## config.mk

```make
export PLATFORM = ihp-sg13g2
export DESIGN_NAME = pipeline_stall_controller
export DESIGN_NICKNAME = d
export VERILOG_FILES = /design/src/rtl/pipeline_stall_controller.sv
export SDC_FILE = /design/constraint.sdc
export NUM_CORES = 1
export LEC_CHECK = 0
export ABC_CLOCK_PERIOD_IN_PS = 1900
export BUFFER_PORTS_ARGS = -buffer_cell sg13g2_buf_4
export CAP_MARGIN = 25
export CORE_ASPECT_RATIO = 0.7
export CORE_UTILIZATION = 55
export DETAILED_ROUTE_END_ITERATION = 16
export PLACE_DENSITY = 0.88
export SETUP_SLACK_MARGIN = 0.3
export SLEW_MARGIN = 15
export SYNTH_ARGS = -nofsm -noshare
export SYNTH_HDL_FRONTEND = slang
export SYNTH_SLANG_ARGS = --single-unit
```

## constraint.sdc

```tcl
create_clock -name clock -period 1.9 [get_ports clock]
set_clock_uncertainty 0.15 [all_clocks]
set_input_delay 0.095 -clock clock [delete_from_list [all_inputs] [get_ports clock]]
set_output_delay 0.095 -clock clock [all_outputs]
set_load 0.02 [all_outputs]
```

## src/rtl/pipeline_stall_controller.sv

```systemverilog
// Stall/flush arbiter for the 5-stage pipeline.
// Sequences multi-cycle EX ops and tracks stall statistics.
module pipeline_stall_controller #(
  parameter int EX_CYCLES      = 4,
  parameter int WATCHDOG_LIMIT = 1024,
  parameter int PERF_WIDTH     = 32
) (
  input  logic                  clock,
  input  logic                  reset,
  input  logic                  id_stall_request,
  input  logic                  ex_stall_request,
  input  logic                  ex_multi_start,
  input  logic                  flush_request,
  input  logic [31:0]           flush_target,
  output logic [5:0]            stall,
  output logic                  flush,
  output logic [31:0]           new_program_counter,
  output logic                  ex_multi_busy,
  output logic [PERF_WIDTH-1:0] stall_cycles,
  output logic                  stall_timeout
);

  localparam int RW = $clog2(WATCHDOG_LIMIT + 1);
  localparam logic [7:0] CNT_INIT = 8'(EX_CYCLES - 2);
  localparam logic [RW-1:0] WD_LIM = RW'(WATCHDOG_LIMIT);

  localparam logic [5:0] ST_NONE = 6'b000000;
  localparam logic [5:0] ST_ID   = 6'b000111;
  localparam logic [5:0] ST_EX   = 6'b001111;

  typedef enum logic {IDLE, MULTI} state_e;

  state_e                state_q, state_d;
  logic [7:0]            cnt_q, cnt_d;
  logic [PERF_WIDTH-1:0] perf_q, perf_d;
  logic [RW-1:0]         run_q, run_d;
  logic                  to_q, to_d;
  logic                  stalled;

  // State and counter registers.
  always_ff @(posedge clock or negedge reset) begin
    if (!reset) begin
      state_q <= IDLE;
      cnt_q   <= '0;
    end else begin
      state_q <= state_d;
      cnt_q   <= cnt_d;
    end
  end

  // Next state: flush aborts, MULTI counts down, start enters MULTI.
  always_comb begin
    state_d = state_q;
    cnt_d   = cnt_q;
    if (flush_request) begin
      state_d = IDLE;
      cnt_d   = '0;
    end else if (state_q == MULTI) begin
      if (cnt_q == 8'd0) begin
        state_d = IDLE;
      end else begin
        cnt_d = cnt_q - 8'd1;
      end
    end else if (ex_multi_start) begin
      state_d = MULTI;
      cnt_d   = CNT_INIT;
    end
  end

  // Outputs: priority arbitration, forced idle while reset is held.
  always_comb begin
    stall               = ST_NONE;
    flush               = 1'b0;
    new_program_counter = 32'h0;
    ex_multi_busy       = 1'b0;
    if (reset) begin
      ex_multi_busy = (state_q == MULTI) ||
                      (!flush_request && ex_multi_start);
      if (flush_request) begin
        flush               = 1'b1;
        new_program_counter = flush_target;
      end else if (state_q == MULTI || ex_stall_request ||
                   ex_multi_start) begin
        stall = ST_EX;
      end else if (id_stall_request) begin
        stall = ST_ID;
      end
    end
  end

  assign stalled = (stall != ST_NONE);

  // Performance counter and watchdog next values.
  always_comb begin
    perf_d = perf_q + PERF_WIDTH'(stalled);
    run_d  = '0;
    to_d   = to_q;
    if (stalled) begin
      run_d = (run_q >= WD_LIM) ? WD_LIM : run_q + RW'(1);
    end
    if (run_d == WD_LIM) begin
      to_d = 1'b1;
    end
  end

  // Performance and watchdog registers.
  always_ff @(posedge clock or negedge reset) begin
    if (!reset) begin
      perf_q <= '0;
      run_q  <= '0;
      to_q   <= 1'b0;
    end else begin
      perf_q <= perf_d;
      run_q  <= run_d;
      to_q   <= to_d;
    end
  end

  assign stall_cycles  = perf_q;
  assign stall_timeout = to_q;

endmodule

```

## ihp-sg13g2_excerpts/config.mk

```make
# From ihp-sg13g2/config.mk (excerpt)
# A value set with ?= is a default, which the design's own settings replace.
export DONT_USE_CELLS += \
sg13g2_lgcp_1 \
sg13g2_sighold \
sg13g2_slgcp_1 \
sg13g2_dfrbp_2
export MIN_ROUTING_LAYER    ?= Metal2
export MAX_ROUTING_LAYER    ?= Metal5
```

## ihp-sg13g2_excerpts/tech.lef

```lef
# From ihp-sg13g2/lef/sg13g2_tech.lef (excerpt)
LAYER Metal1
  TYPE ROUTING ;
  DIRECTION HORIZONTAL ;
  PITCH 0.42 ;
  WIDTH 0.16 ;
END Metal1
LAYER Metal2
  TYPE ROUTING ;
  DIRECTION VERTICAL ;
  PITCH 0.48 ;
  WIDTH 0.20 ;
END Metal2
LAYER Metal3
  TYPE ROUTING ;
  DIRECTION HORIZONTAL ;
  PITCH 0.42 ;
  WIDTH 0.20 ;
END Metal3
LAYER Metal4
  TYPE ROUTING ;
  DIRECTION VERTICAL ;
  PITCH 0.48 ;
  WIDTH 0.20 ;
END Metal4
LAYER Metal5
  TYPE ROUTING ;
  DIRECTION HORIZONTAL ;
  PITCH 0.42 ;
  WIDTH 0.20 ;
END Metal5
# From ihp-sg13g2/lef/sg13g2_stdcell.lef (excerpt)
SITE CoreSite
  CLASS CORE ;
  SIZE 0.48 BY 3.78 ;
END CoreSite
```

## ihp-sg13g2_excerpts/setRC.tcl

```tcl
# From ihp-sg13g2/setRC.tcl (excerpt)
# Resistance in kohm and capacitance in pF, per um of wire. Final timing uses extracted values instead.
set_layer_rc -layer Metal2 -resistance 2.53519E-03 -capacitance 1.69121E-04
set_layer_rc -layer Metal3 -resistance 1.54329E-03 -capacitance 1.82832E-04
set_layer_rc -layer Metal4 -resistance 6.31424E-04 -capacitance 1.66454E-04
set_layer_rc -layer Metal5 -resistance 6.84051E-04 -capacitance 8.57431E-05
set_wire_rc -signal -resistance 2.07259E-03 -capacitance 1.73072E-04
set_wire_rc -clock -resistance 2.48603E-03 -capacitance 1.44812E-04
```

## ihp-sg13g2_excerpts/cells.lib

```liberty
/* Excerpt of the cell library that the flow read, with its values unchanged. Cells: for some kinds
   of gate, the type with the most total area after synthesis of run 1. Some cells of the worst
   setup path after synthesis of run 1 are included. Delay tables are given for some arcs of that
   path. Further tables are examples, with their first few index points only. Other cells,
   attributes and tables are omitted. */
/* ihp-sg13g2/lib/sg13g2_stdcell_typ_1p20V_25C.lib */
library (sg13g2_stdcell_typ_1p20V_25C) {
  delay_model : table_lookup;
  capacitive_load_unit (1,pf);
  leakage_power_unit : "1pW";
  time_unit : "1ns";
  voltage_unit : "1V";
  nom_temperature : 25;
  nom_voltage : 1.2;
  operating_conditions (sg13g2_stdcell_typ_1p20V_25C) {
    process : 1;
    temperature : 25;
    voltage : 1.2;
  }
  lu_table_template (TIMING_DELAY_7x7ds1) {
    variable_1 : input_net_transition;
    variable_2 : total_output_net_capacitance;
  }
  power_lut_template (passive_POWER_7x1ds1) {
    variable_1 : input_transition_time;
  }
  cell (sg13g2_and2_1) {
    area : 9.072;
    cell_leakage_power : 137.61;
    pin (X) {
      direction : "output";
      function : "(A*B)";
    }
    pin (A) {
      direction : "input";
      capacitance : 0.00254256;
    }
    pin (B) {
      direction : "input";
      capacitance : 0.00253612;
    }
  }
  cell (sg13g2_buf_4) {
    area : 14.5152;
    pin (X) {
      direction : "output";
      function : "A";
      timing () {
        related_pin : "A";
        timing_sense : positive_unate;
        timing_type : combinational;
        cell_fall (TIMING_DELAY_7x7ds1) {
          index_1 ("0.0186, 0.0966, 0.174, 0.3294, 0.6408, 1.263, 2.5074");
          index_2 ("0.001, 0.0936, 0.156, 0.2592, 0.432, 0.72, 1.2");
          values ( \
            "0.0624446, 0.126646, 0.162059, 0.219971, 0.3164, 0.47678, 0.744084", \
            "0.0998451, 0.165055, 0.200625, 0.258456, 0.354944, 0.515315, 0.782426", \
            "0.124525, 0.191821, 0.227359, 0.285247, 0.381483, 0.541902, 0.809068", \
            "0.159644, 0.231784, 0.267445, 0.325087, 0.421314, 0.581694, 0.848629", \
            "0.206049, 0.287523, 0.324136, 0.381138, 0.476863, 0.636349, 0.903047", \
            "0.260422, 0.356317, 0.393672, 0.451581, 0.546171, 0.704788, 0.970741", \
            "0.316414, 0.433542, 0.476436, 0.536923, 0.632485, 0.792146, 1.05667" \
          );
        }
      }
    }
    pin (A) {
      direction : "input";
      capacitance : 0.00370215;
    }
  }
  cell (sg13g2_dfrbpq_1) {
    area : 48.9888;
    cell_leakage_power : 510.516;
    pin (Q) {
      direction : "output";
      function : "IQ";
    }
    pin (CLK) {
      direction : "input";
      capacitance : 0.00276968;
      internal_power () {
        rise_power (passive_POWER_7x1ds1) {
          index_1 ("0.0186, 0.0966, 0.174");
          values ( \
            "0.0110468, 0.0106605, 0.0106869" \
          );
        }
      }
    }
    pin (D) {
      direction : "input";
      capacitance : 0.00141962;
    }
    pin (RESET_B) {
      direction : "input";
      capacitance : 0.00508666;
    }
    ff (IQ,IQN) {
      clear : "RESET_B'";
      clocked_on : "CLK";
      next_state : "D";
    }
  }
  cell (sg13g2_nand4_1) {
    area : 10.8864;
    cell_leakage_power : 91.5718;
    pin (Y) {
      direction : "output";
      function : "!(A*B*C*D)";
      timing () {
        related_pin : "B";
        timing_sense : negative_unate;
        timing_type : combinational;
        cell_fall (TIMING_DELAY_7x7ds1) {
          index_1 ("0.0186, 0.0966, 0.174, 0.3294, 0.6408, 1.263, 2.5074");
          index_2 ("0.001, 0.0234, 0.039, 0.0648, 0.108, 0.18, 0.3");
          values ( \
            "0.0712232, 0.249198, 0.371532, 0.573904, 0.912287, 1.4768, 2.41725", \
            "0.0971045, 0.281225, 0.404159, 0.607289, 0.945852, 1.51009, 2.45048", \
            "0.115536, 0.311595, 0.435433, 0.638403, 0.97753, 1.54208, 2.48256", \
            "0.142168, 0.366828, 0.495835, 0.701153, 1.0408, 1.60588, 2.54714", \
            "0.179651, 0.458491, 0.602686, 0.821321, 1.16821, 1.73442, 2.67545", \
            "0.235331, 0.597597, 0.774187, 1.02576, 1.4034, 1.98936, 2.93715", \
            "0.322433, 0.80121, 1.02814, 1.34115, 1.78887, 2.44142, 3.4374" \
          );
        }
      }
    }
    pin (A) {
      direction : "input";
      capacitance : 0.00287103;
    }
    pin (B) {
      direction : "input";
      capacitance : 0.00301034;
    }
    pin (C) {
      direction : "input";
      capacitance : 0.00302907;
    }
    pin (D) {
      direction : "input";
      capacitance : 0.00299934;
    }
  }
  cell (sg13g2_xnor2_1) {
    area : 14.5152;
    cell_leakage_power : 194.767;
    pin (Y) {
      direction : "output";
      function : "!(A^B)";
    }
    pin (A) {
      direction : "input";
      capacitance : 0.00562179;
    }
    pin (B) {
      direction : "input";
      capacitance : 0.00508831;
    }
  }
}
```

Word level (Yosys, flattened, before mapping) --
Cells that the tools add are included. W data, S select, Z words.
Storage, ports and cells: bits in registers 53, input bits 38, output and inout port bits 73, logic and storage cells 39
Cells by class: add/sub/neg operators 3, magnitude comparators 1, equal/unequal tests 2, multiplexer cells 19, reductions and logical operators 9
Operators with widths (number):
- $mux W32 | 2
- $add A32 B1 Y32 | 1
- $mux W8 | 4
- $mux W11 | 2
- $mux W4 | 3
- $add A11 B1 Y11 const B | 1
- $eq A11 B11 Y1 const B | 1
- $ge A11 B11 Y1 const B | 1
- $logic_not A8 Y1 | 1
- $sub A8 B1 Y8 const B | 1
- $mux W1 | 7
- $reduce_bool A6 Y1 | 1
- $logic_or A1 B1 Y1 | 3
- $mux W3 | 1
- $ne A3 B3 Y1 const B | 1
- $reduce_bool A3 Y1 | 1
- $reduce_and A2 Y1 | 1
- $logic_and A1 B1 Y1 | 1
- $logic_not A1 Y1 | 1

Longest topological paths before layout --
Gate-level depths: netlist of run 1.
depth after elaboration 8, mapped depth 7, mapped depth without buffers 5

Least setup slack after synthesis of run 1 --
Ideal clock, no wire load.
path type register to register, from register perf_q[3] (netlist: stall_cycles[3]), to register perf_q[23] (netlist: stall_cycles[23]), setup time 125 ps, data arrival time 1050 ps, required time 1625 ps, setup slack 575 ps, stages on the path, launching flop included 8, buffers on the path 3, clock period less this slack 1325 ps, cell sequence dfrbpq_1 -> and3_1 -> buf_8 -> nand4_1 -> buf_4 -> buf_16 -> nor4_1 -> xor2_1
Between the ends: cells in the longest elaborated chain, start to end 1
RTL lines:
- from (decl) | line 35 | logic [PERF_WIDTH-1:0] perf_q, perf_d;
- from (signal assigned) | line 113 | perf_q <= perf_d;
- $add A32 B1 Y32 | line 95 | perf_d = perf_q + PERF_WIDTH'(stalled);
- net perf_d[23] | line 35
The timed path passes the listed nets, and every way through them passes these cells. A chain may end at the register's enable or synchronous reset.

Worst setup path after layout of run 1 --
from input flush_request, to output new_program_counter[21]
Between the ends: cells in the longest elaborated chain, start to end 2
RTL lines:
- from (decl) | line 13 | input logic flush_request,
- $mux W32 | line 79 | if (flush_request) begin
- $mux W32 | line 76 | if (reset) begin
- to (decl) | line 17 | output logic [31:0] new_program_counter,
Every way passes these cells.

Use of the excerpt's cells after synthesis of run 1 --
Cells by type:
- dfrbpq_1 | number 53, area 2596.4 µm²
- and2_1 | number 38, area 344.7 µm²
- xnor2_1 | number 22, area 319.3 µm²
- nand4_1 | number 15, area 163.3 µm²
- buf_4 | number 1, area 14.5 µm²
- other types (26) | number 152, area 1524.1 µm²
- total | number 281, area 4962.4 µm²

Slew, load and delay along the worst setup path after synthesis of run 1 --
Ideal clock, no wire load.
Launch: path type register to register, launch clock arrival 0.0000 ns
Arcs:
- dfrbpq_1 | timing arc CLK to Q, transitions rise to rise, slew at the input 0.0000 ns, output load 0.0340 pF, arc delay 0.2420 ns, output arrival 0.2420 ns
- and3_1 | timing arc A to X, transitions rise to rise, slew at the input 0.1457 ns, output load 0.0087 pF, arc delay 0.1629 ns, output arrival 0.4049 ns
- buf_8 | timing arc A to X, transitions rise to rise, slew at the input 0.0565 ns, output load 0.0244 pF, arc delay 0.0834 ns, output arrival 0.4883 ns
- nand4_1 | timing arc B to Y, transitions rise to fall, slew at the input 0.0273 ns, output load 0.0036 pF, arc delay 0.0944 ns, output arrival 0.5827 ns
- buf_4 | timing arc A to X, transitions fall to fall, slew at the input 0.0816 ns, output load 0.0317 pF, arc delay 0.1142 ns, output arrival 0.6970 ns
- buf_16 | timing arc A to X, transitions fall to fall, slew at the input 0.0405 ns, output load 0.0329 pF, arc delay 0.0792 ns, output arrival 0.7762 ns
- nor4_1 | timing arc C to Y, transitions fall to rise, slew at the input 0.0229 ns, output load 0.0052 pF, arc delay 0.1492 ns, output arrival 0.9254 ns
- xor2_1 | timing arc B to X, transitions rise to rise, slew at the input 0.1544 ns, output load 0.0014 pF, arc delay 0.1245 ns, output arrival 1.0498 ns
End of the path: data arrival time 1.0498 ns, required time 1.6246 ns, setup slack 0.5748 ns

==> key figures, run 1 <==
Critical path
  – R2R cell count: 6
  – CP max FO: 7
  – CP Data Arrival Time: 1.25 ns
  – Crit path capture: new_program_counter[21]
  – Crit path launch type: input port
  – Reg2Reg Setup Slack: roughly 0.42 ns
  – Crit-path slowest cell: dlygate4sd3_1
  – Crit Reg-Reg Endpoint: stall_cycles[20]$_DFF_PN0_
  – Cells along the critical path: dlygate4sd3_1 > buf_4 > and2_1 > buf_1 > buf_1 > and2_1 > buf_4
  – Worst Path Required: around 1.7 ns
  – Crit-path max cell delay: 0.35 ns
  – CP endpoint kind: output pin
  – R2R Path Start: stall_cycles[12]$_DFF_PN0_
  – Delay-heaviest family, CP: buffers and inverters
  – CP Class: input port to output pin
  – Worst path depth: 7
  – Crit path launch: flush_request
  – Crit path buf inv count: 5

Layout
  – Most frequent cells in the layout: buf_4, dfrbpq_1, and2_1, xnor2_1
  – Antenna diodes: 0
  – Fin cells: between 400 and 500
  – Share of layout cells above drive strength 1: 0.3081
  – Area Overhead vs Synth: 34.84%
  – Most common cell after layout, fill and taps aside: buf_4
  – Net count, final: 446
  – Post-layout util: 0.7847

Synthesis
  – Distinct cells, synth: 31
  – Synth area leader: dfrbpq_1
  – Top cell type's share of synthesized area: 0.5232
  – Mapped Cells: about 280
  – Syn avg cell area: ~18 µm²
  – Synthesis warning total: 1
  – Register area share after synthesis: 0.5232
  – #FFs+latches synth: 53
  – Mapped Area: 4962 µm²
  – Area contributors post-synth: dfrbpq_1, and2_1, xnor2_1

Global routing
  – Total GRT Usage: 0.08640
  – Vias in the first global route: 2,469
  – First-pass GRT wire length: roughly 16,000 µm
  – Largest net degree at the start of global routing: 9
  – Initial antenna violation count: 0
  – GR Overflow Total: 0

STA
  – Slew @ Worst Pin: between 0.2 and 0.3 ns
  – Final hold vios: 0
  – Fmax: 0.6703 GHz
  – Tcrit/Tclk final: 0.7851
  – Fin Setup TNS: 0 ns
  – Max-slew violation count: 0
  – Relative slew slack: 0.8845
  – Fin crit period: 1.492 ns
  – Unrepaired setup endpoints after global routing: false
  – Max-fanout violation count: 0
  – Final setup vio count: 0

Placement
  – RePlAce Congestion: 0.4946
  – Dpl hpwl: 8776 µm
  – Placed Cells: 395
  – Port Buffers: 108

CTS
  – CTS tree: built
  – Clock root buffer: buf_4
  – CTS Buffer Depth: 2
  – Clock Latency Late Sink: around 0.23 ns
  – CTS Sinks: 53
  – CTS clk-pin slew, worst paths: ~0.050 ns
  – Cts bufs inserted: 9
  – H-Tree Depth: 3

Power and ir drop
  – Switch share: 0.1914
  – Maximum vdd drop: between 3000 and 4000 µV
  – Internal power: 1.955 mW
  – Clock group share of total power: 0.168
  – Leakage: roughly 170 nW
  – Combinational power share: 0.151
  – Pwr dens: roughly 360 nW/µm²
  – NetSw: about 460 µW
  – Seq pwr share: 0.681

Route
  – Initial DRC count: roughly 120
  – Metal3 WL: 4259 µm
  – Metal4 wire len: 158 µm
  – Vias per cell: between 5 and 6
  – First-pass DRT Iterations: 4
  – Post-route DRC: 0
  – Routed WL: 10,530 µm
  – WL/cell: 25.75 µm
  – Metal2 wire length: 6115 µm
  – Routed Antenna Nets: 0
  – Via count: 2,386

Floorplan
  – Horiz. Die Dim: ~150 µm
  – Core footprint: about 8500 µm²
  – Initial Util: 0.5819
  – Std-Cell Rows: 20
  – Io pins: ~110
  – Die area: between 15,000 and 20,000 µm²
  – Die height: approximately 110 µm
  – Tap Cells: 0

Status
  – Outcome: complete, no violations

Min path
  – Hold Path Class: input port to register

Flow run
  – MaxCap Viol Count: 0
==> worst reg2reg max path, stage by stage, from the launching register on <==
cell,delay (ns)
dfrbpq_1,0.25
and4_2,0.22
nand4_1,0.10
buf_2,0.14
buf_2,0.14
nor4_1,0.20
xor2_1,0.15
==> cells in the mapped netlist (all sizes together) <==
master / number
or3: 1
a21o: 1
and3: 3
xnor2: 22
nor4: 11
a21oi: 8
nand2b: 4
nand2: 16
xor2: 19
nor2: 16
or2: 2
nor2b: 3
inv: 16
a221oi: 1
nand4: 15
nor3: 7
and4: 8
tielo: 1
dfrbpq: 53
or4: 2
and2: 38
nand3: 13
o21ai: 7
buf: 14
==> timing repair <==
action                     4_1_cts  5_1_grt
setup buffers                    0        1
hold buffers                     1        0
gates resized for setup          0        4
setup endpoints to repair        0       11
hold endpoints to repair         3        0
==> metrics by stage <==
stage | area [µm²] | power [mW] | hold WS [ns] | worst slack [ns]
2_1_floorplan | 4970 | 1.824 | -0.002283 | 0.5748
3_3_place_gp | 6508 | 2.019 | 0.09793 | 0.4317
3_5_place_dp | 6508 | 2.030 | 0.09923 | 0.3378
4_1_cts | 6672 | 2.432 | 0.03964 | 0.3244
5_1_grt | 6692 | 2.512 | 0.04773 | 0.3025
6_report | 6692 | 2.417 | 0.05146 | 0.4082
==> per-layer routing <==
layer | vias up | global-route usage | share of wire
Metal2 | 1098 | 0.2294 | 0.58
Metal3 | 41 | 0.1298 | 0.40
Metal4 | 0 | 0 | 0.015
Metal5 | - | 0 | 0
Metal1 | 1247 | - | -
==> worst min-delay path by stage <==
stage	from	to	cells after the start
floorplan	flush_request	cnt_q[0]$_DFFE_PN0P_	1
global placement	flush_request	cnt_q[0]$_DFFE_PN0P_	2
detailed placement	flush_request	cnt_q[0]$_DFFE_PN0P_	2
CTS	reset	run_q[10]$_DFF_PN0_	4
global route	reset	stall_cycles[0]$_DFF_PN0_	4
finish	reset	run_q[10]$_DFF_PN0_	4
==> final cells by class <==
| type | instances | area (µm²) |
|---|---|---|
| tie | 2 | 14.52 |
| clock buffer | 9 | 130.6 |
| clock inverter | 3 | 16.33 |
| fill | 354 | 1836 |
| timing repair buffer | 129 | 1742 |
| inverter | 16 | 87.09 |
| sequential | 53 | 2596 |
| multi-input combinational | 197 | 2105 |
==> flip-flops by register name (all words and copies together) (netlist names) <==
register	count
stall_cycles	32
run_q	11
cnt_q	8
stall_timeout	1
state_q	1
==> logic make-up (layout without fill, tap and decap cells) <==
kind of cell / Yosys count / count (layout) / share of synthesized area
and+or+nand+nor: 139 / 139 / 0.2713
AOI/OAI and AO/OA: 17 / 17 / 0.03291
xor gates and xnor gates: 41 / 41 / 0.1199
DFF: 53 / 53 / 0.5232
buffers and inverters: 30 / 157 / 0.05119
other: 1 / 2 / 0.001463
==> power by group through the flow <==
stage	sequential, mW	combinational [mW]	clock, mW
floorplan	1.68	0.143	0
global placement	1.66	0.359	0
detailed placement	1.66	0.366	0
CTS	1.64	0.370	0.418
global route	1.65	0.398	0.462
finish	1.65	0.365	0.407
(Power assumes the default switching activity.)
==> run 2, diff against run 1 <==
--- a/config.mk
+++ b/config.mk
@@ -5,13 +5,14 @@
 export SDC_FILE = /design/constraint.sdc
 export NUM_CORES = 1
 export LEC_CHECK = 0
-export ABC_CLOCK_PERIOD_IN_PS = 1900
+export ABC_AREA = 1
+export ABC_CLOCK_PERIOD_IN_PS = 1400
 export BUFFER_PORTS_ARGS = -buffer_cell sg13g2_buf_4
 export CAP_MARGIN = 25
 export CORE_ASPECT_RATIO = 0.7
-export CORE_UTILIZATION = 55
+export CORE_UTILIZATION = 50
 export DETAILED_ROUTE_END_ITERATION = 16
-export PLACE_DENSITY = 0.88
+export PLACE_DENSITY = 0.82
 export SETUP_SLACK_MARGIN = 0.3
 export SLEW_MARGIN = 15
 export SYNTH_ARGS = -nofsm -noshare
==> constraint.sdc (replaced) <==
create_clock -name clock -period 1.4 [get_ports clock]
set_clock_uncertainty 0.15 [all_clocks]
set_input_delay 0.07 -clock clock [delete_from_list [all_inputs] [get_ports clock]]
set_output_delay 0.07 -clock clock [all_outputs]
set_load 0.02 [all_outputs]
==> key figures, run 2 <==
Status
  – Outcome: complete, but fails checks (was complete, no violations)
  – Failing checks: negative setup slack

CTS
  – CTS Buffer Depth: 2 (unchanged)
  – CTS clk-pin slew, worst paths: 0.06 ns (was 0.05 ns)
  – Clock Latency Late Sink: 0.24 ns (was 0.23 ns)
  – CTS Sinks: 53 (unchanged)
  – CTS tree: built (unchanged)
  – Clock root buffer: buf_4 (unchanged)
  – H-Tree Depth: 3 (unchanged)
  – Cts bufs inserted: 9 (unchanged)

Synthesis
  – Xor/xnor share of the synthesized area: 0.05616 (was 0.1199)
  – Top cell type's share of synthesized area: 0.5581 (was 0.5232)
  – Mux cell area share after synthesis: 0 (unchanged)
  – Syn avg cell area: 15.93 µm² (was 17.66 µm²)
  – Simple-gate portion of the synthesized area: 0.2644 (was 0.2713)
  – Distinct cells, synth: 22 (was 31)
  – Largest family of logic cells by synthesized area: simple AND/OR/NAND/NOR gates (unchanged)
  – Top-count cell post-synth: dfrbpq_1 (unchanged)
  – Mapped Cells: 292 (was 281)
  – Compound-gate portion of the synthesized area: 0.04991 (was 0.03291)
  – Register area share after synthesis: 0.5581 (was 0.5232)
  – Top FF cell, synth: dfrbpq_1 (unchanged)
  – Area contributors post-synth: dfrbpq_1, nor2b_1, inv_1 (was dfrbpq_1, and2_1, xnor2_1)
  – Mapped Area: 4652 µm² (was 4962 µm²)
  – Commonest cells post-synth: dfrbpq_1, inv_1, nor2b_1 (was dfrbpq_1, and2_1, xnor2_1)
  – Synthesis warning total: 1 (unchanged)
  – #FFs+latches synth: 53 (unchanged)
  – Synth area leader: dfrbpq_1 (unchanged)

Power and ir drop
  – Switch share: 0.2388 (was 0.1914)
  – Seq pwr share: 0.604 (was 0.681)
  – Combinational power share: 0.229 (was 0.151)
  – Clock group share of total power: 0.167 (was 0.168)
  – NetSw: 913.6 µW (was 462.7 µW)
  – Leakage: 138.8 nW (was 169.2 nW)
  – Pwr dens: 481.8 nW/µm² (was 361.3 nW/µm²)
  – Maximum vdd drop: 10,530 µV (was 3471 µV)
  – Internal power: 2.912 mW (was 1.955 mW)

Layout
  – Most common cell after layout, fill and taps aside: buf_4 (unchanged)
  – Antenna diodes: 0 (unchanged)
  – Final instance area: 7940 µm² (was 6692 µm²)
  – Post-layout util: 0.9155 (was 0.7847)
  – Share of layout cells above drive strength 1: 0.4155 (was 0.3081)
  – Most frequent cells in the layout: buf_4, buf_1, dfrbpq_1, inv_1, nor2b_1 (was buf_4, dfrbpq_1, and2_1, xnor2_1)
  – Net count, final: 589 (was 446)
  – Fin cells: 556 (was 409)
  – Area Overhead vs Synth: 70.67% (was 34.84%)
  – Largest register FFs: 32 (unchanged)
  – FILL cells: 205 (was 354)

Global routing
  – Largest net degree at the start of global routing: 9 (unchanged)
  – Total GRT Usage: 0.1062 (was 0.08640)
  – Initial antenna violation count: 0 (unchanged)
  – Vias in the first global route: 3,016 (was 2,469)
  – GR Overflow Total: 0 (unchanged)
  – First-pass GRT wire length: 21,100 µm (was 16,220 µm)

Route
  – Metal3 WL: 5773 µm (was 4259 µm)
  – Via count: 3,336 (was 2,386)
  – Routed WL: 16,940 µm (was 10,530 µm)
  – Vias per cell: 6.000 (was 5.834)
  – WL/cell: 30.46 µm (was 25.75 µm)
  – Routed Antenna Nets: 0 (unchanged)
  – Metal2 wire length: 9433 µm (was 6115 µm)
  – First-pass DRT Iterations: 5 (was 4)
  – Initial DRC count: 329 (was 124)
  – Post-route DRC: 0 (unchanged)
  – Metal4 wire len: 1724 µm (was 158 µm)

Critical path
  – Worst Path Required: 1.36 ns (was 1.65 ns)
  – CP Data Arrival Time: 2.28 ns (was 1.25 ns)
  – CP Class: register to register (was input port to output pin)
  – CP endpoint kind: register (was output pin)
  – CP max FO: 5 (was 7)
  – Crit path launch type: register (was input port)

STA
  – Unrepaired setup endpoints after global routing: true (was false)
  – Max-fanout violation count: 0 (unchanged)
  – Final setup vio count: 42 (was 0)
  – Final worst setup slack: -0.9209 ns (was 0.4082 ns)
  – Fmax: about 0.43 GHz
  – Slew @ Worst Pin: 0.2600 ns (was 0.2897 ns)
  – Relative slew slack: 0.8963 (was 0.8845)
  – Fin crit period: 2.321 ns
  – Tcrit/Tclk final: 1.658
  – Final hold slack: 0.1492 ns (was 0.05146 ns)
  – Max-slew violation count: 0 (unchanged)
  – Final hold vios: 0 (unchanged)

Floorplan
  – Die area: 17,390 µm² (was 17,000 µm²)
  – Io pins: 111 (unchanged)
  – Horiz. Die Dim: 150.3 µm (was 148.5 µm)
  – Die height: 115.7 µm (was 114.5 µm)
  – Core footprint: 8673 µm² (was 8528 µm²)
  – Tap Cells: 0 (unchanged)
  – Std-Cell Rows: 20 (unchanged)
  – Initial Util: 0.5364 (was 0.5819)

Placement
  – RePlAce Congestion: 0.4964 (was 0.4946)
  – Dpl hpwl: 9066 µm (was 8776 µm)
  – Worst slack, placed: -0.6509 ns (was 0.3378 ns)
  – Port Buffers: 108 (unchanged)
  – DP Area: 6733 µm² (was 6508 µm²)
  – Placed Cells: 454 (was 395)

Min path
  – Hold Path Class: input port to async pin (was input port to register)

Flow run
  – MaxCap Viol Count: 0 (unchanged)
==> run 2: changes by cell type in the layout (fill, tap and decap cells not counted), moves of 8 or more <==
cell     change
buf_2       +26
nor2_2      +17
nor2b_1     +35
nor3_2      +19
nand4_1      -8
buf_1       +94
inv_1       +18
xor2_1      -11
inv_2       +11
buf_8       +14
nand2_2     +13
and2_1      -38
nor4_1       -9
xnor2_1     -12
==> run 2: metal layers <==
metal   GRT usage  vias up  share of wire
Metal4   0.002546        2           0.10
Metal3     0.1436      244           0.34
Metal1          -     1477              -
Metal2     0.2938     1613           0.56
Metal5          0        -        0.00041
==> run 2: worst paths after layout <==
| kind | from | to | slack, ns | cells past startpoint |
|---|---|---|---|---|
| setup / recovery | state_q$_DFF_PN0_ | stall_cycles[31]$_DFF_PN0_ | -0.92 | 16 |
| hold reg to reg | stall_timeout$_DFFE_PN0P_ | stall_timeout$_DFFE_PN0P_ | 0.15 | 1 |
| hold / removal | reset | stall_cycles[31]$_DFF_PN0_ | 0.15 | 3 |
| min in group clock | flush_request | stall_cycles[2]$_DFF_PN0_ | 0.15 | 6 |
| setup reg to reg | state_q$_DFF_PN0_ | stall_cycles[31]$_DFF_PN0_ | -0.92 | 16 |
| max in group asynchronous | reset | stall_cycles[2]$_DFF_PN0_ | 0.35 | 6 |
==> run 2: through the flow <==
step,setup TNS [ns],power [mW]
2_1_floorplan,-11.66,2.668
3_5_place_dp,-10.17,3.069
6_report,-18.05,3.825
3_3_place_gp,-7.713,3.037
4_1_cts,-11.13,3.683
5_1_grt,-23.55,3.940
==> run 2: kinds of logic (layout without fill, tap and decap cells) <==
logic type	count (synthesis)	in the layout
AOI/OAI and AO/OA	25	25
xor gates and xnor gates	18	18
buffers and inverters	56	319
DFF	53	53
other	1	2
and+or+nand+nor	139	139
==> run 2: area by class of cell <==
type / count / area [µm²] / share of cell area
clock buffers: 13 / 159.7 / 0.02011
clock inverters: 3 / 16.33 / 0.002057
inverters: 48 / 297.6 / 0.03748
multi-input cells: 182 / 1943 / 0.2447
flip-flops and latches: 53 / 2605 / 0.3282
tie cells: 2 / 14.52 / 0.001828
repair buffers: 255 / 2903 / 0.3656
==> run 2: power groups by stage <==
| stage | clock network, mW | registers [mW] | logic (mW) |
|---|---|---|---|
| after CTS | 0.607 | 2.29 | 0.782 |
| after global routing | 0.687 | 2.32 | 0.935 |
| after detailed placement | 0 | 2.32 | 0.744 |
| after floorplan | 0 | 2.38 | 0.285 |
| final | 0.639 | 2.31 | 0.877 |
| after global placement | 0 | 2.32 | 0.719 |
==> run 2: critical path, stage by stage, from the launching register on <==
cell and delay, ns:
dfrbpq_2 0.21, nor2_2 0.05, nand3_1 0.06, nand4_1 0.09, buf_2 0.11, nor3_2 0.10, nand4_1 0.19, nor3_2 0.13
nand4_1 0.11, buf_2 0.12, nor2_2 0.08, nand3_1 0.13, nor3_2 0.12, nand3_1 0.13, nor3_2 0.21, nand3_1 0.14
nand2_1 0.07
==> run 2: what timing repair did <==
item | 4_1_cts | 5_1_grt
endpoints found under the hold margin | 1 | 0
pin swaps | 14 | 16
setup endpoints to repair | 67 | 78
hold buffers | 1 | 0
setup buffers | 64 | 21
resized for setup | 42 | 39
==> run 3, diff against run 2 <==
--- a/config.mk
+++ b/config.mk
@@ -9,7 +9,7 @@
 export ABC_CLOCK_PERIOD_IN_PS = 1400
 export BUFFER_PORTS_ARGS = -buffer_cell sg13g2_buf_4
 export CAP_MARGIN = 25
-export CORE_ASPECT_RATIO = 0.7
+export CORE_ASPECT_RATIO = 0.9
 export CORE_UTILIZATION = 50
 export DETAILED_ROUTE_END_ITERATION = 16
 export PLACE_DENSITY = 0.82
==> key figures, run 3 (synthesized netlist as in run 2, its figures left out) <==
CTS
  – H-Tree Depth: 3 (unchanged)
  – Clock Latency Late Sink: 0.25 ns (was 0.24 ns)
  – CTS tree: built (unchanged)
  – CTS Buffer Depth: 2 (unchanged)
  – CTS Sinks: 53 (unchanged)
  – Cts bufs inserted: 9 (unchanged)
  – Clock root buffer: buf_4 (unchanged)
  – CTS clk-pin slew, worst paths: 0.05 ns (was 0.06 ns)

Floorplan
  – Io pins: 111 (unchanged)
  – Tap Cells: 0 (unchanged)
  – Horiz. Die Dim: 136.7 µm (was 150.3 µm)
  – Die height: 126.5 µm (was 115.7 µm)
  – Core footprint: 8805 µm² (was 8673 µm²)
  – Std-Cell Rows: 23 (was 20)
  – Die area: 17,290 µm² (was 17,390 µm²)
  – Initial Util: 0.5283 (was 0.5364)

Global routing
  – Vias in the first global route: 2,949 (was 3,016)
  – Largest net degree at the start of global routing: 9 (unchanged)
  – Total GRT Usage: 0.1027 (was 0.1062)
  – Initial antenna violation count: 0 (unchanged)
  – GR Overflow Total: 0 (unchanged)
  – First-pass GRT wire length: 19,680 µm (was 21,100 µm)

Route
  – Routed WL: 14,890 µm (was 16,940 µm)
  – Metal3 WL: 6110 µm (was 5773 µm)
  – Metal2 wire length: 7542 µm (was 9433 µm)
  – Metal4 wire len: 1206 µm (was 1724 µm)
  – Highest metal used: Metal5 (unchanged)
  – Routed Antenna Nets: 0 (unchanged)
  – WL/cell: 27.22 µm (was 30.46 µm)
  – Vias per cell: 5.647 (was 6.000)
  – Post-route DRC: 0 (unchanged)
  – Initial DRC count: 303 (was 329)
  – Via count: 3,089 (was 3,336)
  – First-pass DRT Iterations: 4 (was 5)

Flow run
  – MaxCap Viol Count: 0 (unchanged)

Layout
  – Share of layout cells above drive strength 1: 0.4040 (was 0.4155)
  – Post-layout util: 0.8931 (was 0.9155)
  – Area Overhead vs Synth: 69.03% (was 70.67%)
  – Most frequent cells in the layout: buf_4, buf_1, dfrbpq_1, nor2b_1, inv_1 (was buf_4, buf_1, dfrbpq_1, inv_1, nor2b_1)
  – Net count, final: 582 (was 589)
  – Most common cell after layout, fill and taps aside: buf_4 (unchanged)
  – Largest register FFs: 32 (unchanged)
  – Antenna diodes: 0 (unchanged)

Critical path
  – Crit path launch type: register (unchanged)
  – CP max FO: 4 (was 5)
  – Crit-path max cell delay: 0.24 ns (was 0.21 ns)
  – CP Class: register to register (unchanged)
  – Crit path launch: state_q$_DFF_PN0_ (unchanged)
  – CP endpoint kind: register (unchanged)
  – CP Data Arrival Time: 2.21 ns (was 2.28 ns)
  – Worst Path Required: 1.37 ns (was 1.36 ns)
  – R2R Path Start: state_q$_DFF_PN0_ (unchanged)
  – Worst path most repeated cell: nand4_1
  – Crit-path slowest cell: nand4_1 (was dfrbpq_2)
  – Cells along the critical path: nor2_2 > nand3_1 > nand4_1 > nor3_2 > nand4_1 > nor3_2 > nand4_1 > buf_2 > nor3_2 > nand4_1 > nor3_2 > buf_2 > nand4_1 > nand2_1 > nand2_1 (was nor2_2 > nand3_1 > nand4_1 > buf_2 > nor3_2 > nand4_1 > nor3_2 > nand4_1 > buf_2 > nor2_2 > nand3_1 > nor3_2 > nand3_1 > nor3_2 > nand3_1 > nand2_1)

Placement
  – Dpl hpwl: 8718 µm (was 9066 µm)
  – RePlAce Congestion: 0.6430 (was 0.4964)
  – Port Buffers: 108 (unchanged)

STA
  – Final hold slack: 0.06590 ns (was 0.1492 ns)
  – Max-slew violation count: 0 (unchanged)
  – Fmax: 0.4461 GHz (was 0.4309 GHz)
  – Relative slew slack: 0.8964 (was 0.8963)
  – Final setup vio count: 37 (was 42)
  – Fin Setup TNS: -11.80 ns (was -18.05 ns)
  – Slew @ Worst Pin: 0.2598 ns (was 0.2600 ns)
  – Final worst setup slack: -0.8418 ns (was -0.9209 ns)
  – Max-fanout violation count: 0 (unchanged)
  – Unrepaired setup endpoints after global routing: true (unchanged)
  – Tcrit/Tclk final: 1.601 (was 1.658)
  – Fin crit period: 2.242 ns (was 2.321 ns)
  – Final hold vios: 0 (unchanged)

Power and ir drop
  – Power Total: 3.845 mW (was 3.825 mW)
  – Combinational power share: 0.247 (was 0.229)
  – Leakage: 148.7 nW (was 138.8 nW)
  – Seq pwr share: 0.598 (was 0.604)
  – Pwr dens: 488.9 nW/µm² (was 481.8 nW/µm²)
  – Internal power: 2.962 mW (was 2.912 mW)
  – Maximum vdd drop: 5077 µV (was 10,530 µV)
  – NetSw: 882.3 µW (was 913.6 µW)
  – Clock group share of total power: 0.155 (was 0.167)
  – Switch share: 0.2295 (was 0.2388)

Status
  – Outcome: complete, but fails checks (unchanged)
  – Failing checks: negative setup slack (unchanged)

Min path
  – Hold Crit Start: flush_request
  – Hold Path Class: input port to register (was input port to async pin)
run 3: cell count changes in the layout (fill, tap and decap cells not counted), sizes merged:
cell / delta
dlygate4sd3: +1
buf: -10
run 3: metrics by stage:
stage / setup WS, ns / instances / instance area [µm²]
after floorplan: -0.8898 / 293 / 4757
after detailed placement: -0.6311 / 453 / 6710
after global placement: -0.5356 / 453 / 6710
after CTS: -0.6434 / 524 / 7443
final: -0.8418 / 547 / 7864
after global routing: -1.005 / 547 / 7864
run 3: power by group through the flow:
stage | Combinational (mW) | Sequential (mW) | Clock, mW
2_1_floorplan | 0.285 | 2.38 | 0
3_3_place_gp | 0.715 | 2.32 | 0
3_5_place_dp | 0.737 | 2.32 | 0
4_1_cts | 0.819 | 2.29 | 0.586
5_1_grt | 1.01 | 2.31 | 0.651
6_report | 0.950 | 2.30 | 0.595
run 3: final cells by class:
type,instances,area (µm²)
tie,2,14.52
sequential,53,2605
inverter,48,304.8
fill,238,941.7
timing repair buffer,248,2836
multi-input combinational,182,1941
clock buffer,11,145.2
clock inverter,3,16.33
run 3: final timing paths:
| check | end | slack (ns) | depth (start not counted) |
|---|---|---|---|
| setup / recovery | stall_cycles[29]$_DFF_PN0_ | -0.84 | 15 |
| hold / removal | stall_cycles[2]$_DFF_PN0_ | 0.07 | 5 |
| setup reg to reg | stall_cycles[29]$_DFF_PN0_ | -0.84 | 15 |
| hold reg to reg | cnt_q[7]$_DFFE_PN0P_ | 0.17 | 1 |
| max in group asynchronous | stall_cycles[29]$_DFF_PN0_ | 0.61 | 4 |
| min in group asynchronous | stall_cycles[18]$_DFF_PN0_ | 0.16 | 3 |
run 3: worst max-delay path: cells and delay by family (launching register included):
| kind | cells | cell delay [ns] |
|---|---|---|
| buffers and inverters | 2 | 0.27 |
| DFF | 1 | 0.20 |
| and+or+nand+nor | 13 | 1.50 |
run 3: timing repair:
action                     in CTS  in global routing
gates resized for setup        33                 42
pin swaps                      14                 12
setup buffers                  56                 22
gates cloned                    0                  0
setup endpoints to repair      80                 70
hold endpoints to repair        1                  4
hold buffers                    1                  1
run 3: routing by layer:
layer	vias up	global-route usage
Metal1	1458	-
Metal2	1451	0.2604
Metal3	177	0.1605
Metal4	3	0
Metal5	-	0
